<file path="config.mk">
export PLATFORM = asap7
export DESIGN_NAME = telemetre_ctrl_flat
export DESIGN_NICKNAME = d
export VERILOG_FILES = /design/src/rtl/telemetre_ctrl_if.sv /design/src/rtl/telemetre_ctrl.sv /design/src/flat_wrapper.sv
export SDC_FILE = /design/constraint.sdc
export NUM_CORES = 1
export LEC_CHECK = 0
export ABC_AREA = 1
export BUFFER_PORTS_ARGS = -buffer_cell BUFx2_ASAP7_75t_R
export CAP_MARGIN = 20
export CORE_MARGIN = 1
export CORE_UTILIZATION = 35
export CORNER = TC
export CTS_CLUSTER_SIZE = 8
export DETAILED_ROUTE_END_ITERATION = 10
export GPL_TIMING_DRIVEN = 0
export HOLD_SLACK_MARGIN = 3.0
export REMOVE_ABC_BUFFERS = 1
export SYNTH_ARGS = -nofsm -noshare
export SYNTH_HDL_FRONTEND = slang
export SYNTH_SLANG_ARGS = --single-unit
</file>
<file path="constraint.sdc">
# times in ps, capacitances in fF
create_clock -name Clk -period 830 [get_ports Clk]
set_input_delay 166 -clock Clk [delete_from_list [all_inputs] [get_ports Clk]]
set_output_delay 166 -clock Clk [all_outputs]
set_load 5 [all_outputs]
</file>
<file path="src/rtl/telemetre_ctrl_if.sv">
// Signal bundle joining the telemeter sequencer to the sensor pins and to the
// BCD counter and display chain.
interface telemetre_ctrl_if;
    logic       Start;
    logic       Auto;
    logic       Echo;
    logic       Trig;
    logic       CntClr;
    logic       CntTick;
    logic       Latch;
    logic       Timeout;
    logic       Busy;
    logic [8:0] Cm;

    modport master (
        output Start, Auto, Echo,
        input  Trig, CntClr, CntTick, Latch, Timeout, Busy, Cm
    );

    modport slave (
        input  Start, Auto, Echo,
        output Trig, CntClr, CntTick, Latch, Timeout, Busy, Cm
    );
endinterface

</file>
<file path="src/rtl/telemetre_ctrl.sv">
// Ultrasonic telemeter sequencer: fires the trigger, times the echo in centimetre ticks,
// and drives clear/tick/latch strobes to the BCD counter chain.
module telemetre_ctrl #(
    parameter int unsigned TRIG_CYCLES    = 500,
    parameter int unsigned TICK_DIV       = 2900,
    parameter int unsigned TIMEOUT_CYCLES = 1500000,
    parameter int unsigned MAX_CM         = 400,
    parameter int unsigned HOLDOFF_CYCLES = 3000000
) (
    input logic             Clk,
    input logic             Reset,
    telemetre_ctrl_if.slave bus
);
    localparam int unsigned SpanA     = (TRIG_CYCLES > TIMEOUT_CYCLES) ? TRIG_CYCLES
                                                                       : TIMEOUT_CYCLES;
    localparam int unsigned TimerSpan = (SpanA > HOLDOFF_CYCLES) ? SpanA : HOLDOFF_CYCLES;
    localparam int unsigned TimerW    = (TimerSpan > 1) ? $clog2(TimerSpan) : 1;
    localparam int unsigned PrescW    = (TICK_DIV > 1) ? $clog2(TICK_DIV) : 1;

    localparam logic [TimerW-1:0] TrigLast    = TimerW'(TRIG_CYCLES - 1);
    localparam logic [TimerW-1:0] TimeoutLast = TimerW'(TIMEOUT_CYCLES - 1);
    localparam logic [TimerW-1:0] HoldoffLast = TimerW'(HOLDOFF_CYCLES - 1);
    localparam logic [PrescW-1:0] PrescLast   = PrescW'(TICK_DIV - 1);
    // Tick is decoded one count early so the registered strobe lines up with the wrap.
    localparam logic [PrescW-1:0] TickDue     = PrescW'(TICK_DIV - 2);
    localparam logic [8:0]        MaxCm       = 9'(MAX_CM);

    typedef enum logic [2:0] {
        StIdle,
        StTrig,
        StWaitEcho,
        StMeasure,
        StHoldoff
    } stateE;

    stateE             stateQ, stateD;
    logic [TimerW-1:0] timerQ, timerD;
    logic [PrescW-1:0] prescQ, prescD;
    logic [8:0]        cmQ, cmD;
    logic [2:0]        echoShQ;
    logic              trigQ, trigD;
    logic              clrQ, clrD;
    logic              tickQ, tickD;
    logic              latchQ, latchD;
    logic              timeoutQ, timeoutD;
    logic              busyQ, busyD;
    logic              echoRise, echoFall;

    // echoShQ[1] is the synchronised echo, echoShQ[2] its previous value.
    assign echoRise = echoShQ[1] & ~echoShQ[2];
    assign echoFall = ~echoShQ[1] & echoShQ[2];

    always_ff @(posedge Clk) begin
        if (Reset) begin
            stateQ   <= StIdle;
            timerQ   <= '0;
            prescQ   <= '0;
            cmQ      <= '0;
            echoShQ  <= '0;
            trigQ    <= 1'b0;
            clrQ     <= 1'b0;
            tickQ    <= 1'b0;
            latchQ   <= 1'b0;
            timeoutQ <= 1'b0;
            busyQ    <= 1'b0;
        end else begin
            stateQ   <= stateD;
            timerQ   <= timerD;
            prescQ   <= prescD;
            cmQ      <= cmD;
            echoShQ  <= {echoShQ[1:0], bus.Echo};
            trigQ    <= trigD;
            clrQ     <= clrD;
            tickQ    <= tickD;
            latchQ   <= latchD;
            timeoutQ <= timeoutD;
            busyQ    <= busyD;
        end
    end

    always_comb begin
        stateD   = stateQ;
        timerD   = timerQ;
        prescD   = prescQ;
        cmD      = cmQ;
        trigD    = 1'b0;
        clrD     = 1'b0;
        tickD    = 1'b0;
        latchD   = 1'b0;
        timeoutD = timeoutQ;
        busyD    = 1'b1;

        unique case (stateQ)
            StIdle: begin
                busyD = 1'b0;
                if (bus.Start || bus.Auto) begin
                    stateD   = StTrig;
                    timerD   = '0;
                    cmD      = '0;
                    trigD    = 1'b1;
                    clrD     = 1'b1;
                    timeoutD = 1'b0;
                    busyD    = 1'b1;
                end
            end
            StTrig: begin
                if (timerQ == TrigLast) begin
                    stateD = StWaitEcho;
                    timerD = '0;
                end else begin
                    trigD  = 1'b1;
                    timerD = timerQ + 1'b1;
                end
            end
            StWaitEcho: begin
                if (echoRise) begin
                    stateD = StMeasure;
                    prescD = '0;
                end else if (timerQ == TimeoutLast) begin
                    stateD   = StHoldoff;
                    timerD   = '0;
                    timeoutD = 1'b1;
                end else begin
                    timerD = timerQ + 1'b1;
                end
            end
            StMeasure: begin
                // A fall wins over both the pending tick and the over-range abort.
                if (echoFall) begin
                    stateD = StHoldoff;
                    timerD = '0;
                    latchD = 1'b1;
                end else if (cmQ == MaxCm) begin
                    stateD   = StHoldoff;
                    timerD   = '0;
                    timeoutD = 1'b1;
                end else begin
                    if (prescQ == TickDue) begin
                        tickD = 1'b1;
                        cmD   = cmQ + 9'd1;
                    end
                    prescD = (prescQ == PrescLast) ? '0 : prescQ + 1'b1;
                end
            end
            StHoldoff: begin
                if (timerQ == HoldoffLast) begin
                    stateD = StIdle;
                    busyD  = 1'b0;
                end else begin
                    timerD = timerQ + 1'b1;
                end
            end
            default: begin
                stateD = StIdle;
                busyD  = 1'b0;
            end
        endcase
    end

    assign bus.Trig    = trigQ;
    assign bus.CntClr  = clrQ;
    assign bus.CntTick = tickQ;
    assign bus.Latch   = latchQ;
    assign bus.Timeout = timeoutQ;
    assign bus.Busy    = busyQ;
    assign bus.Cm      = cmQ;
endmodule

</file>
<file path="src/flat_wrapper.sv">
// flat-port wrapper written by rule: the top's interface ports become plain ports
module telemetre_ctrl_flat 
#(
    parameter int unsigned TRIG_CYCLES    = 500,
    parameter int unsigned TICK_DIV       = 2900,
    parameter int unsigned TIMEOUT_CYCLES = 1500000,
    parameter int unsigned MAX_CM         = 400,
    parameter int unsigned HOLDOFF_CYCLES = 3000000
)
  (Clk, Reset, bus_Start, bus_Auto, bus_Echo, bus_Trig, bus_CntClr, bus_CntTick, bus_Latch, bus_Timeout, bus_Busy, bus_Cm);
  telemetre_ctrl_if bus_i ();
  input logic Clk;
  input logic Reset;
  input wire logic [$bits(bus_i.Start)-1:0] bus_Start;
  input wire logic [$bits(bus_i.Auto)-1:0] bus_Auto;
  input wire logic [$bits(bus_i.Echo)-1:0] bus_Echo;
  output wire logic [$bits(bus_i.Trig)-1:0] bus_Trig;
  output wire logic [$bits(bus_i.CntClr)-1:0] bus_CntClr;
  output wire logic [$bits(bus_i.CntTick)-1:0] bus_CntTick;
  output wire logic [$bits(bus_i.Latch)-1:0] bus_Latch;
  output wire logic [$bits(bus_i.Timeout)-1:0] bus_Timeout;
  output wire logic [$bits(bus_i.Busy)-1:0] bus_Busy;
  output wire logic [$bits(bus_i.Cm)-1:0] bus_Cm;
  assign bus_i.Start = bus_Start;
  assign bus_i.Auto = bus_Auto;
  assign bus_i.Echo = bus_Echo;
  assign bus_Trig = bus_i.Trig;
  assign bus_CntClr = bus_i.CntClr;
  assign bus_CntTick = bus_i.CntTick;
  assign bus_Latch = bus_i.Latch;
  assign bus_Timeout = bus_i.Timeout;
  assign bus_Busy = bus_i.Busy;
  assign bus_Cm = bus_i.Cm;
  telemetre_ctrl #(.TRIG_CYCLES(TRIG_CYCLES), .TICK_DIV(TICK_DIV), .TIMEOUT_CYCLES(TIMEOUT_CYCLES), .MAX_CM(MAX_CM), .HOLDOFF_CYCLES(HOLDOFF_CYCLES)) u_core (.Clk(Clk), .Reset(Reset), .bus(bus_i));
endmodule
</file>
**Word level (Yosys, flattened, before mapping)**

Index checks and enable logic that the tools add are counted.

- Output and inout bits: 15
- Bits of input ports: 5
- Flip-flop bits (word level): 55

- Equality and inequality tests: 23
- Reductions and logical operators: 15
- Bitwise operators: 6
- Add/subtract/negate cells: 3
- Mux-type cells: 39

Operator list:

| cell | number |
|---|---|
| 22-bit two-way mux | 7 |
| 22-bit case mux with 5 select lines | 1 |
| 12-bit two-way mux | 4 |
| 9-bit two-way mux | 4 |
| 12-bit equality test (second input constant) | 2 |
| 12-bit case mux with 2 select lines | 1 |
| 22-bit by 1-bit adder with 22-bit output (second input constant) | 1 |
| 22-bit by 21-bit equality test with 1-bit output (second input constant) | 1 |
| 22-bit equality test (second input constant) | 1 |
| 22-bit by 9-bit equality test with 1-bit output (second input constant) | 1 |
| 3-bit two-way mux | 7 |
| 9-bit case mux with 2 select lines | 1 |
| 3-bit case mux with 5 select lines | 1 |
| 5-bit AND reduction | 3 |
| 2-bit by 1-bit inequality test with 1-bit output (second input constant) | 7 |
| 12-bit by 1-bit adder with 12-bit output (second input constant) | 1 |
| 1-bit two-way mux | 10 |
| 9-bit by 1-bit adder with 9-bit output (second input constant) | 1 |
| 9-bit equality test (second input constant) | 1 |
| 2-bit inequality test (second input constant) | 4 |
| 3-bit by 2-bit equality test with 1-bit output (second input constant) | 2 |
| 3-bit by 1-bit inequality test with 1-bit output (second input constant) | 2 |
| 1-bit case mux with 3 select lines | 2 |
| 6-bit AND reduction | 1 |
| other kinds (14) | 20 |

**Logic depth before layout (Yosys ltp)**

Gate-level depths: netlist (run 1).

- Word-level depth: 5
- Gate-level depth with buffers: 12

**Worst setup path before layout (run 1)**

OpenSTA, ideal clock, no wires.

- Path kind: in2reg
- From: input port bus_Start
- To: register u_core.cmQ[7], in the netlist u_core.bus.Cm[7]
- Arrival: 312.3 ps
- Setup time: 20.3 ps
- Cell stages on the path: 6
- Slack: 497.4 ps
- Cell sequence: NOR2x1 NOR2x1 INVx1 OAI21x1 NAND2x1 AND3x1

- Longest elaborated chain between the ends: 3

RTL lines:

| what | RTL line | text |
|---|---|---|
| start: declaration | flat_wrapper.sv:14 | `input wire logic [$bits(bus_i.Start)-1:0] bus_Start;` |
| 1-bit logical OR | telemetre_ctrl.sv:96 | `if (bus.Start \|\| bus.Auto) begin` |
| 2-bit by 1-bit inequality test with 1-bit output (no line) | -- |  |
| 5-bit AND reduction (no line) | -- |  |
| end signal: assignment | telemetre_ctrl.sv:70 | `cmQ <= cmD;` |
| end: declaration | telemetre_ctrl.sv:39 | `logic [8:0] cmQ, cmD;` |

No other way between the ends.
A chain may end at the register's enable or synchronous reset.

**Worst setup path in the final report (run 1)**

- From: register u_core.stateQ[1]
- To: register u_core.timerQ[13]

- Longest elaborated chain between the ends: 3
- Elaborated cells between the ends (all ways): 12
- Those cells by class: eq/ne (8); mux (1); reduce/logical (3)

RTL lines:

| what | RTL line | text |
|---|---|---|
| start: declaration | telemetre_ctrl.sv:36 | `stateE stateQ, stateD;` |
| start signal: assignment | telemetre_ctrl.sv:55 | `stateQ <= StIdle;` |
| start signal: assignment | telemetre_ctrl.sv:67 | `stateQ <= stateD;` |
| 3-bit by 2-bit equality test with 1-bit output (tied with other cells) | telemetre_ctrl.sv:93 | `unique case (stateQ)` |
| 3-bit by 1-bit inequality test with 1-bit output (no line) (tied with other cells) | -- |  |
| 5-bit AND reduction (no line) | -- |  |
| end signal: assignment | telemetre_ctrl.sv:68 | `timerQ <= timerD;` |
| end: declaration | telemetre_ctrl.sv:37 | `logic [TimerW-1:0] timerQ, timerD;` |

Parallel ways exist; a longest one is shown, timed or not.

==> flow_metrics.tcl, run 1 <==
set metrics [dict create \
    fp.dieH_um 14.9 \
    ctsHoldBuffers 0 \
    via_per_inst 6.38 \
    dp_slack_ps 324 \
    grt_setup_unrepaired "no" \
    postCtsResizedCells 0 \
    synth_area_leader_cell "DFFHQNx1" \
    swShare_pct 46.2 \
    final_common_cell "NAND2x1" \
    holdPathEnd "u_core.echoShQ[1]$_SDFF_PP0_" \
    yosysUniqueCellTypes 25 \
    wl_um 1040 \
    pin_count 20 \
    holdCritStartpoint "u_core.echoShQ[0]$_SDFF_PP0_" \
    dr_wl_m3_um 531 \
    worstReg2RegEnd "u_core.timerQ[13]$_SDFFE_PP0P_" \
    crit_required_ps 877 \
    pwr-share-seq_pct 37.0 \
    critPathMaxFanout 16 \
    grt_remaining_overflow 0 \
    grt_use_total_pct 5.89 \
    setup_viol 0 \
    avgSynthCellArea_um2 0.117 \
    wl_per_cell_um 1.72 \
    clkPwrFrac_pct 16.0 \
    cp.arrival_ps 522 \
    powerDensity_nw_per_um2 4420 \
    routabilityCongestion 0.516 \
    seq_area_frac_synth_pct 27.6 \
    critPathMaxStageDelay_ps 88 \
    p_int_uw 148 \
    layoutNonFillerInstCount 605 \
    wl_m2_um 427 \
    p_leak_nw 51.1 \
    port_buffers 19 \
    reg2reg_from "u_core.stateQ[1]$_SDFFE_PP0P_" \
    cts_root_buf "BUFx4" \
    netlist_top_cells_area "DFFHQNx1 (28%), NAND2x1 (12%), NOR2x1 (9.9%)" \
    post-dp-hpwl_um 778 \
    tightest_slew_ps 197 \
    pwr-share-comb_pct 47.0 \
    regToRegSetupSlack_ps 355 \
    timing.final.ws_setup_ps 355 \
    cp-end-kind "flip-flop" \
    initial_utilization_pct 35.7 \
    fillers 783 \
    clk_latency_ps 63 \
    ys_seq_elements 55 \
    cts_tree "done" \
    slew_headroom_pct 38.4 \
    synth_cells 498 \
    syn_area_um2 58.2 \
    ff2ff_path_depth 10 \
    die_w_um 14.9 \
    cts_made_buffers 5 \
    finClkSkew_ps 5.16 \
    rows 47 \
    slew_violations 0 \
    yosys_warnings 1 \
    path_clk_slew_ps 33 \
    fin_setup_tns_ps 0 \
    path_cells "INVx2, NAND2x2, NOR2x2, OAI21x1, OAI21x1, AOI21x1, BUFx10, INVx4, NAND2x1, AOI21x1" \
    p_switching_uw 127 \
    wl_m4_um 56 \
    diodes 0 \
    cts.path.max_buffers 2 \
    first_pass_iters 4 \
    slowest_stage "AOI21x1" \
    layout.nets 515 \
    whs_ps 50.0 \
    htreeDepth 2 \
    num_vias 3861 \
    hold_depth 1 \
    final-hold-violation-count 0 \
    post-route-drc-count 0 \
    min_period_over_period_pct 57.3 \
    start_kind "flip-flop" \
    layout_common_cells "NAND2x1 (82), NOR2x1 (66), INVx1 (65)" \
    drtIter0Drc 43 \
    timing.fmax_ghz 2.10 \
    dp_cells 597 \
    period_needed_ps 475 \
    synth_top_area_share_pct 27.6 \
    die_area_um2 222 \
    peakVddDrop_uv 1070 \
    grt_pass1_vias 3786 \
    drtAntennaViolNets 0 \
    drive_above_1_share_pct 16.2 \
    grt_max_degree 33 \
    hp-class "flip-flop to flip-flop" \
    critPathKind "flip-flop to flip-flop" \
    coreArea_um2 163 \
    status "finished clean" \
    cts.sinks 55 \
    syn_to_final_growth_pct 6.84 \
    drv_cap 0 \
    grt_pass1_wl_um 1750 \
    cts_setup_buffers 0 \
]
==> registers in the layout (all words and copies together) (netlist names) <==
register / flops
u_core.echoShQ: 3
u_core.stateQ: 3
u_core.bus.CntTick: 1
u_core.bus.CntClr: 1
u_core.bus.Trig: 1
u_core.timerQ: 22
u_core.prescQ: 12
u_core.bus.Cm: 9
u_core.bus.Latch: 1
u_core.bus.Busy: 1
u_core.bus.Timeout: 1
==> worst max-delay path by stage <==
stage                                              from  cells after the start                              to
final                     u_core.stateQ[1]$_SDFFE_PP0P_                     10  u_core.timerQ[13]$_SDFFE_PP0P_
after global routing      u_core.stateQ[1]$_SDFFE_PP0P_                     10  u_core.timerQ[15]$_SDFFE_PP0P_
after CTS                 u_core.stateQ[1]$_SDFFE_PP0P_                     10  u_core.timerQ[15]$_SDFFE_PP0P_
after detailed placement                          Reset                      5   u_core.bus.Cm[2]$_SDFFE_PP0P_
after global placement    u_core.stateQ[1]$_SDFFE_PP0P_                      9   u_core.timerQ[1]$_SDFFE_PP0P_
after floorplan           u_core.stateQ[1]$_SDFFE_PP0P_                      9   u_core.timerQ[1]$_SDFFE_PP0P_
==> stage by stage <==
| step | power (mW) | utilization (%) | area (µm²) |
|---|---|---|---|
| floorplan | 0.212 | - | 56.6 |
| global placement | 0.231 | 37.2 | 60.7 |
| detailed placement | 0.235 | 37.4 | 61.1 |
| CTS | 0.277 | 38.1 | 62.1 |
| global route | 0.286 | 38.1 | 62.1 |
| finish | 0.275 | 38.1 | 62.1 |
==> power by group through the flow <==
stage | clock [mW] | combinational (mW) | sequential (mW)
6_report | 0.0440 | 0.129 | 0.102
5_1_grt | 0.0470 | 0.136 | 0.102
4_1_cts | 0.0450 | 0.130 | 0.102
3_5_place_dp | 0 | 0.130 | 0.106
3_3_place_gp | 0 | 0.126 | 0.105
2_1_floorplan | 0 | 0.108 | 0.104
==> layer usage <==
metal	track usage, %	share of wire (%)
M7	0	0
M6	0	0
M5	1.61	2.3
M4	0.970	5.4
M3	12.3	51
M2	13.5	41
==> logic make-up after synthesis <==
kind of cell | count (synthesis) | synth area share (%)
xor+xnor | 9 | 2.48
flops | 55 | 27.6
buf+inv | 83 | 7.82
simple gates | 239 | 40.9
compound gates | 112 | 21.2
==> synthesized netlist by cell type (all sizes together) <==
cell type  number
XOR2            9
OR3             7
AOI21          44
NAND2          84
OR4             1
NAND3          29
OAI21          22
NOR2           70
NOR3            5
INV            67
AND4            4
AO21           26
AOI211          4
AND2           21
DFFHQN         55
AND3           18
OA21           15
OA211           1
BUF            16
==> critical path, delay by kind of cell, from the launching register on <==
kind,cells,cell delay (ps)
and+or+nand+nor,3,65
buffers and inverters,3,99
DFF,1,70
AOI/OAI and AO/OA,4,213
==> final cells by class <==
| class | count | area [µm²] | share of cell area (%) |
|---|---|---|---|
| multi-input cells | 360 | 37.6 | 60.5 |
| flip-flops and latches | 55 | 16.0 | 25.8 |
| inverters | 67 | 2.99 | 4.81 |
| well taps | 94 | 2.74 | 4.41 |
| repair buffers | 21 | 1.74 | 2.79 |
| clock buffers | 6 | 0.627 | 1.01 |
| clock inverters | 2 | 0.437 | 0.704 |
(Power assumes the default switching activity.)
==> run 2, diff against run 1 <==
- clock period: 830 -> 480 ps (I/O delays scaled with it)
==> run 2 against run 1 <==
Register-to-register slack worse by 300 ps. Clock skew is 0.21 ps lower. Wire length hardly changed. Flip-flop and latch count stayed put. First-iteration DRC count is 4.7% higher. Worst setup slack worse by 300 ps. Power is 73% higher. Final area is 0.14% higher. Final cell count is 0.17% higher. Global-route usage stayed put. Clock-buffer cell count stayed put. Critical path type unchanged. Largest cell class unchanged.
==> flow_metrics.tcl, run 2 (synthesis gave the netlist of run 1 again) <==
set metrics [dict create \
    pin_count 20 \
    fin_setup_tns_ps 0 \
    final-hold-violation-count 0 \
    postLayoutCoreUtil_pct 38.2 \
    post-route-drc-count 0 \
    cts.sinks 55 \
    start_kind "flip-flop" \
    hold_depth 2 \
    num_vias 3854 \
    grt_pass1_wl_um 1750 \
    hp-class "input port to flip-flop" \
    cts_made_buffers 5 \
    period_needed_ps 425 \
    routabilityCongestion 0.516 \
    ctsHoldBuffers 0 \
    cts.path.max_buffers 2 \
    drv_cap 0 \
    htreeDepth 2 \
    fp.dieH_um 14.9 \
    grt_pass1_vias 3786 \
    post-dp-hpwl_um 778 \
    first_pass_iters 3 \
    power_uw 477 \
    die_area_um2 222 \
    cp-end-kind "flip-flop" \
    diodes 0 \
    finClkSkew_ps 4.95 \
    initial_utilization_pct 35.7 \
    timing.fmax_ghz 2.35 \
    critPathKind "flip-flop to flip-flop" \
    layout_common_cells "NAND2x1 (82), NOR2x1 (66), INVx1 (65)" \
    syn_to_final_growth_pct 6.99 \
    crit_required_ps 525 \
    drive_above_1_share_pct 16.4 \
    tightest_slew_ps 199 \
    drtAntennaViolNets 0 \
    largest_reg_flops 22 \
    via_per_inst 6.36 \
    port_buffers 19 \
    regMostFlops "u_core.timerQ" \
    powerDensity_nw_per_um2 7660 \
    peakVddDrop_uv 1850 \
    final_common_cell "NAND2x1" \
    dr_wl_m3_um 532 \
    setup_viol 0 \
    highest_layer "M5" \
    slew_headroom_pct 37.7 \
    p_leak_nw 51.2 \
    ff2ff_path_depth 8 \
    wl_m4_um 46 \
    slew_violations 0 \
    path_clk_slew_ps 33 \
    grt_setup_unrepaired "no" \
    cts_root_buf "BUFx4" \
    layout.nets 516 \
    wl_um 1040 \
    wl_per_cell_um 1.72 \
    rows 47 \
    coreArea_um2 163 \
    cts_tree "done" \
    min_period_over_period_pct 88.5 \
    cp.arrival_ps 470 \
    drtIter0Drc 45 \
    grt_remaining_overflow 0 \
    grt_use_total_pct 5.89 \
    grt_max_degree 33 \
    die_w_um 14.9 \
    critPathMaxFanout 16 \
    wl_m2_um 436 \
    status "finished clean" \
    clk_latency_ps 62 \
]
==> run 2: cell count changes in the layout (fill, tap and decap cells not counted), sizes merged <==
cell	before	now
BUF	27	28
==> run 2: worst paths after layout <==
check	startpoint	end	slack [ps]
min	bus_Echo	u_core.echoShQ[0]$_SDFF_PP0_	48
min reg2reg	u_core.echoShQ[0]$_SDFF_PP0_	u_core.echoShQ[1]$_SDFF_PP0_	50
max	u_core.stateQ[1]$_SDFFE_PP0P_	u_core.timerQ[18]$_SDFFE_PP0P_	55
max reg2reg	u_core.stateQ[1]$_SDFFE_PP0P_	u_core.timerQ[18]$_SDFFE_PP0P_	55
==> run 2: stage by stage <==
stage	worst slack, ps	hold slack [ps]	std cells	cell area [µm²]
after floorplan	-0.216	47.7	482	56.6
after global placement	-75.8	49.7	595	60.7
after detailed placement	18.1	49.8	597	61.1
after CTS	6.57	46.8	605	62.1
after global routing	32.3	44.6	606	62.2
final	55.1	48.0	606	62.2
==> run 2: layout make-up <==
| cell class | instances | area, µm² |
|---|---|---|
| Clock buffer | 6 | 0.627 |
| Clock inverter | 2 | 0.437 |
| Fill cell | 782 | 101 |
| Inverter | 67 | 2.99 |
| Multi-Input combinational cell | 360 | 37.6 |
| Sequential cell | 55 | 16.0 |
| Tap cell | 94 | 2.74 |
| Timing Repair Buffer | 22 | 1.82 |
==> run 2: per-layer routing <==
layer / global-route usage [%] / up-vias
M1: - / 1622
M2: 13.5 / 2090
M3: 12.3 / 124
M4: 0.970 / 18
M5: 1.61 / 0
M6: 0 / 0
M7: 0 / -
==> run 2: report_power, final <==
part | switching [mW] | internal [mW]
combinational | 0.153 | 0.0716
sequential | 0.0167 | 0.159
clock | 0.0494 | 0.0260
==> run 2: timing repair <==
action	in CTS	in global routing
gates resized for setup	0	0
setup buffers	0	1
setup endpoints to repair	0	12
==> run 2: worst max-delay path: stages (launching register included) <==
cell and delay (ps):
DFFHQNx1 70, INVx2 22, NAND2x2 19, NOR2x2 30, OAI21x1 31, OAI21x1 82, INVx1 97, AO21x1 43
AOI21x1 12
==> run 3, diff against run 2 <==
- ABC_AREA: 1 -> 0
- ABC_CLOCK_PERIOD_IN_PS: not set -> 480
==> run 3 against run 2 <==
Synthesized area shrank 14%. Clock-buffer cell count unchanged. Global-route usage up 0.35 points. Critical path depth down 2. Register-to-register slack gained 27 ps. Synthesized cell count shrank 18%. Die area fell by 13%. Via count decreased by 4.3%. Hold slack lost 0.81 ps. Largest power group unchanged.
==> flow_metrics.tcl, run 3 <==
set metrics [dict create \
    start_kind "flip-flop" \
    regMostFlops "u_core.timerQ" \
    synth_cells 410 \
    slowest_stage "DFFHQNx1" \
    postCtsResizedCells 0 \
    syn_to_final_growth_pct 5.16 \
    async_flop_share_pct 0 \
    final-hold-violation-count 0 \
    cts_root_buf "BUFx4" \
    layout_common_cells "INVx1 (60), DFFHQNx1 (55), OR3x1 (29), NOR2x1 (29), AND3x1 (25)" \
    critPathKind "flip-flop to flip-flop" \
    diodes 0 \
    ctsHoldBuffers 0 \
    pin_count 20 \
    post-dp-hpwl_um 698 \
    setup_viol 0 \
    cts_tree "done" \
    critPathMaxFanout 12 \
    powerDensity_nw_per_um2 8830 \
    drv_cap 0 \
    status "finished clean" \
    timing.final.ws_setup_ps 81.7 \
    wl_per_cell_um 1.99 \
    period_needed_ps 398 \
    synth_area_leader_cell "DFFHQNx1" \
    port_buffers 19 \
    finClkSkew_ps 4.50 \
    timing.fmax_ghz 2.51 \
    ys_seq_elements 55 \
    drive_above_1_share_pct 26.2 \
    critPathMaxStageDelay_ps 80 \
    die_area_um2 194 \
    initial_utilization_pct 36.1 \
    drtIter0Drc 67 \
    avgSynthCellArea_um2 0.121 \
    peakVddDrop_uv 2040 \
    tightest_slew_ps 224 \
    grt_pass1_vias 3350 \
    coreArea_um2 138 \
    slew_violations 0 \
    fp.dieH_um 13.9 \
    netlist_top_cells_area "DFFHQNx1 (32%), INVx1 (5.3%), NOR2x1 (5.1%)" \
    hp-class "input port to flip-flop" \
    largest_reg_flops 22 \
    syn_area_um2 49.8 \
    layout.nets 417 \
    grt_pass1_wl_um 1570 \
    dp_cells 491 \
    path_clk_slew_ps 32 \
    cts_setup_buffers 0 \
    drtAntennaViolNets 0 \
    via_per_inst 7.39 \
    min_period_over_period_pct 83.0 \
    grt_setup_unrepaired "no" \
    layoutNonFillerInstCount 499 \
    yosys_warnings 1 \
    seq_area_frac_synth_pct 32.2 \
    rows 43 \
    wl_um 991 \
    num_vias 3689 \
    synth_flop_cell "DFFHQNx1" \
    fin_area_um2 52.3 \
    cp-end-kind "flip-flop" \
    synth_top_area_share_pct 32.2 \
    cts.sinks 55 \
    routabilityCongestion 0.562 \
    fin_setup_tns_ps 0 \
    placed_cell_area_um2 51.3 \
    cts.path.max_buffers 2 \
    crit_required_ps 531 \
    path_cells "INVx1, OR3x1, AO221x1, AND2x2, NAND2x1, AO221x2" \
    grt_use_total_pct 6.24 \
    final_common_cell "INVx1" \
    yosysUniqueCellTypes 36 \
    cts_made_buffers 5 \
    die_w_um 13.9 \
    p_leak_nw 45.0 \
    post-synth-top-count-cell "INVx1" \
    slew_headroom_pct 30.1 \
    post-route-drc-count 0 \
    grt_remaining_overflow 0 \
    dp_slack_ps 24.1 \
    first_pass_iters 4 \
    clk_latency_ps 62 \
    htreeDepth 2 \
    grt_max_degree 35 \
    synthTopCellsByCount "INVx1 (60), DFFHQNx1 (55), NOR2x1 (29), OR3x1 (29), AND3x1 (25)" \
    cp.arrival_ps 449 \
]
## run 3: cell count changes in the layout (fill, tap and decap cells not counted), sizes merged, moves of 9 or more
cell	change
AOI21	-36
OR5	+10
AO221	+15
NOR2	-41
OR2	+12
NAND2	-70
AO21	-14
NAND3	-28
OR3	+22
OA211	+17
AND2	-9
OR4	+17
## run 3: per-stage QoR
step                total power, mW  hold WS [ps]  utilization [%]
finish                        0.462          47.2             37.9
global route                  0.479          43.9             37.9
CTS                           0.464          44.9             37.9
detailed placement            0.392          50.3             37.2
global placement              0.392          49.4             37.2
floorplan                     0.354          47.7                -
## run 3: layout make-up
class | count | area [µm²]
inverter | 60 | 2.62
timing repair buffer | 19 | 1.39
sequential | 55 | 16.0
clock inverter | 2 | 0.437
clock buffer | 6 | 0.627
tap | 86 | 2.51
fill | 706 | 85.6
multi-input combinational | 271 | 28.7
## run 3: final timing paths
path / slack [ps] / startpoint / cells after the start / to
worst max-delay path: 82 / u_core.stateQ[2]$_SDFFE_PP0P_ / 6 / u_core.timerQ[2]$_SDFFE_PP0P_
worst min-delay path: 47 / bus_Echo / 2 / u_core.echoShQ[0]$_SDFF_PP0_
worst max register to register: 82 / u_core.stateQ[2]$_SDFFE_PP0P_ / 6 / u_core.timerQ[2]$_SDFFE_PP0P_
worst min register to register: 49 / u_core.echoShQ[0]$_SDFF_PP0_ / 1 / u_core.echoShQ[1]$_SDFF_PP0_
## run 3: per-layer routing
metal,vias to the layer above,track usage [%],share of wire [%],routed length [µm]
M2,2039,13.8,42,415
M6,0,0,0,0
M5,0,1.84,2.5,25
M7,-,0,0,0
M1,1486,-,-,-
M4,26,1.54,5.3,53
M3,138,13.0,50,498
## run 3: logic make-up after synthesis
logic type,after synthesis,synth area share [%]
xor+xnor,4,1.29
buf+inv,84,10.1
compound gates,101,25.1
flops,55,32.2
simple gates,166,31.3
## run 3: worst max-delay path, delay by kind of cell (launching register included)
kind	cells	cell delay [ps]
buffers and inverters	1	24
AO/OA/AOI/OAI	2	115
flip-flops	1	80
AND/OR/NAND/NOR	3	162
## run 3: where the power goes
part	total [mW]	switching, mW	internal (mW)
registers	0.166	0.0127	0.153
clock network	0.0749	0.0489	0.0260
logic	0.221	0.137	0.0841
total	0.462	0.198	0.264
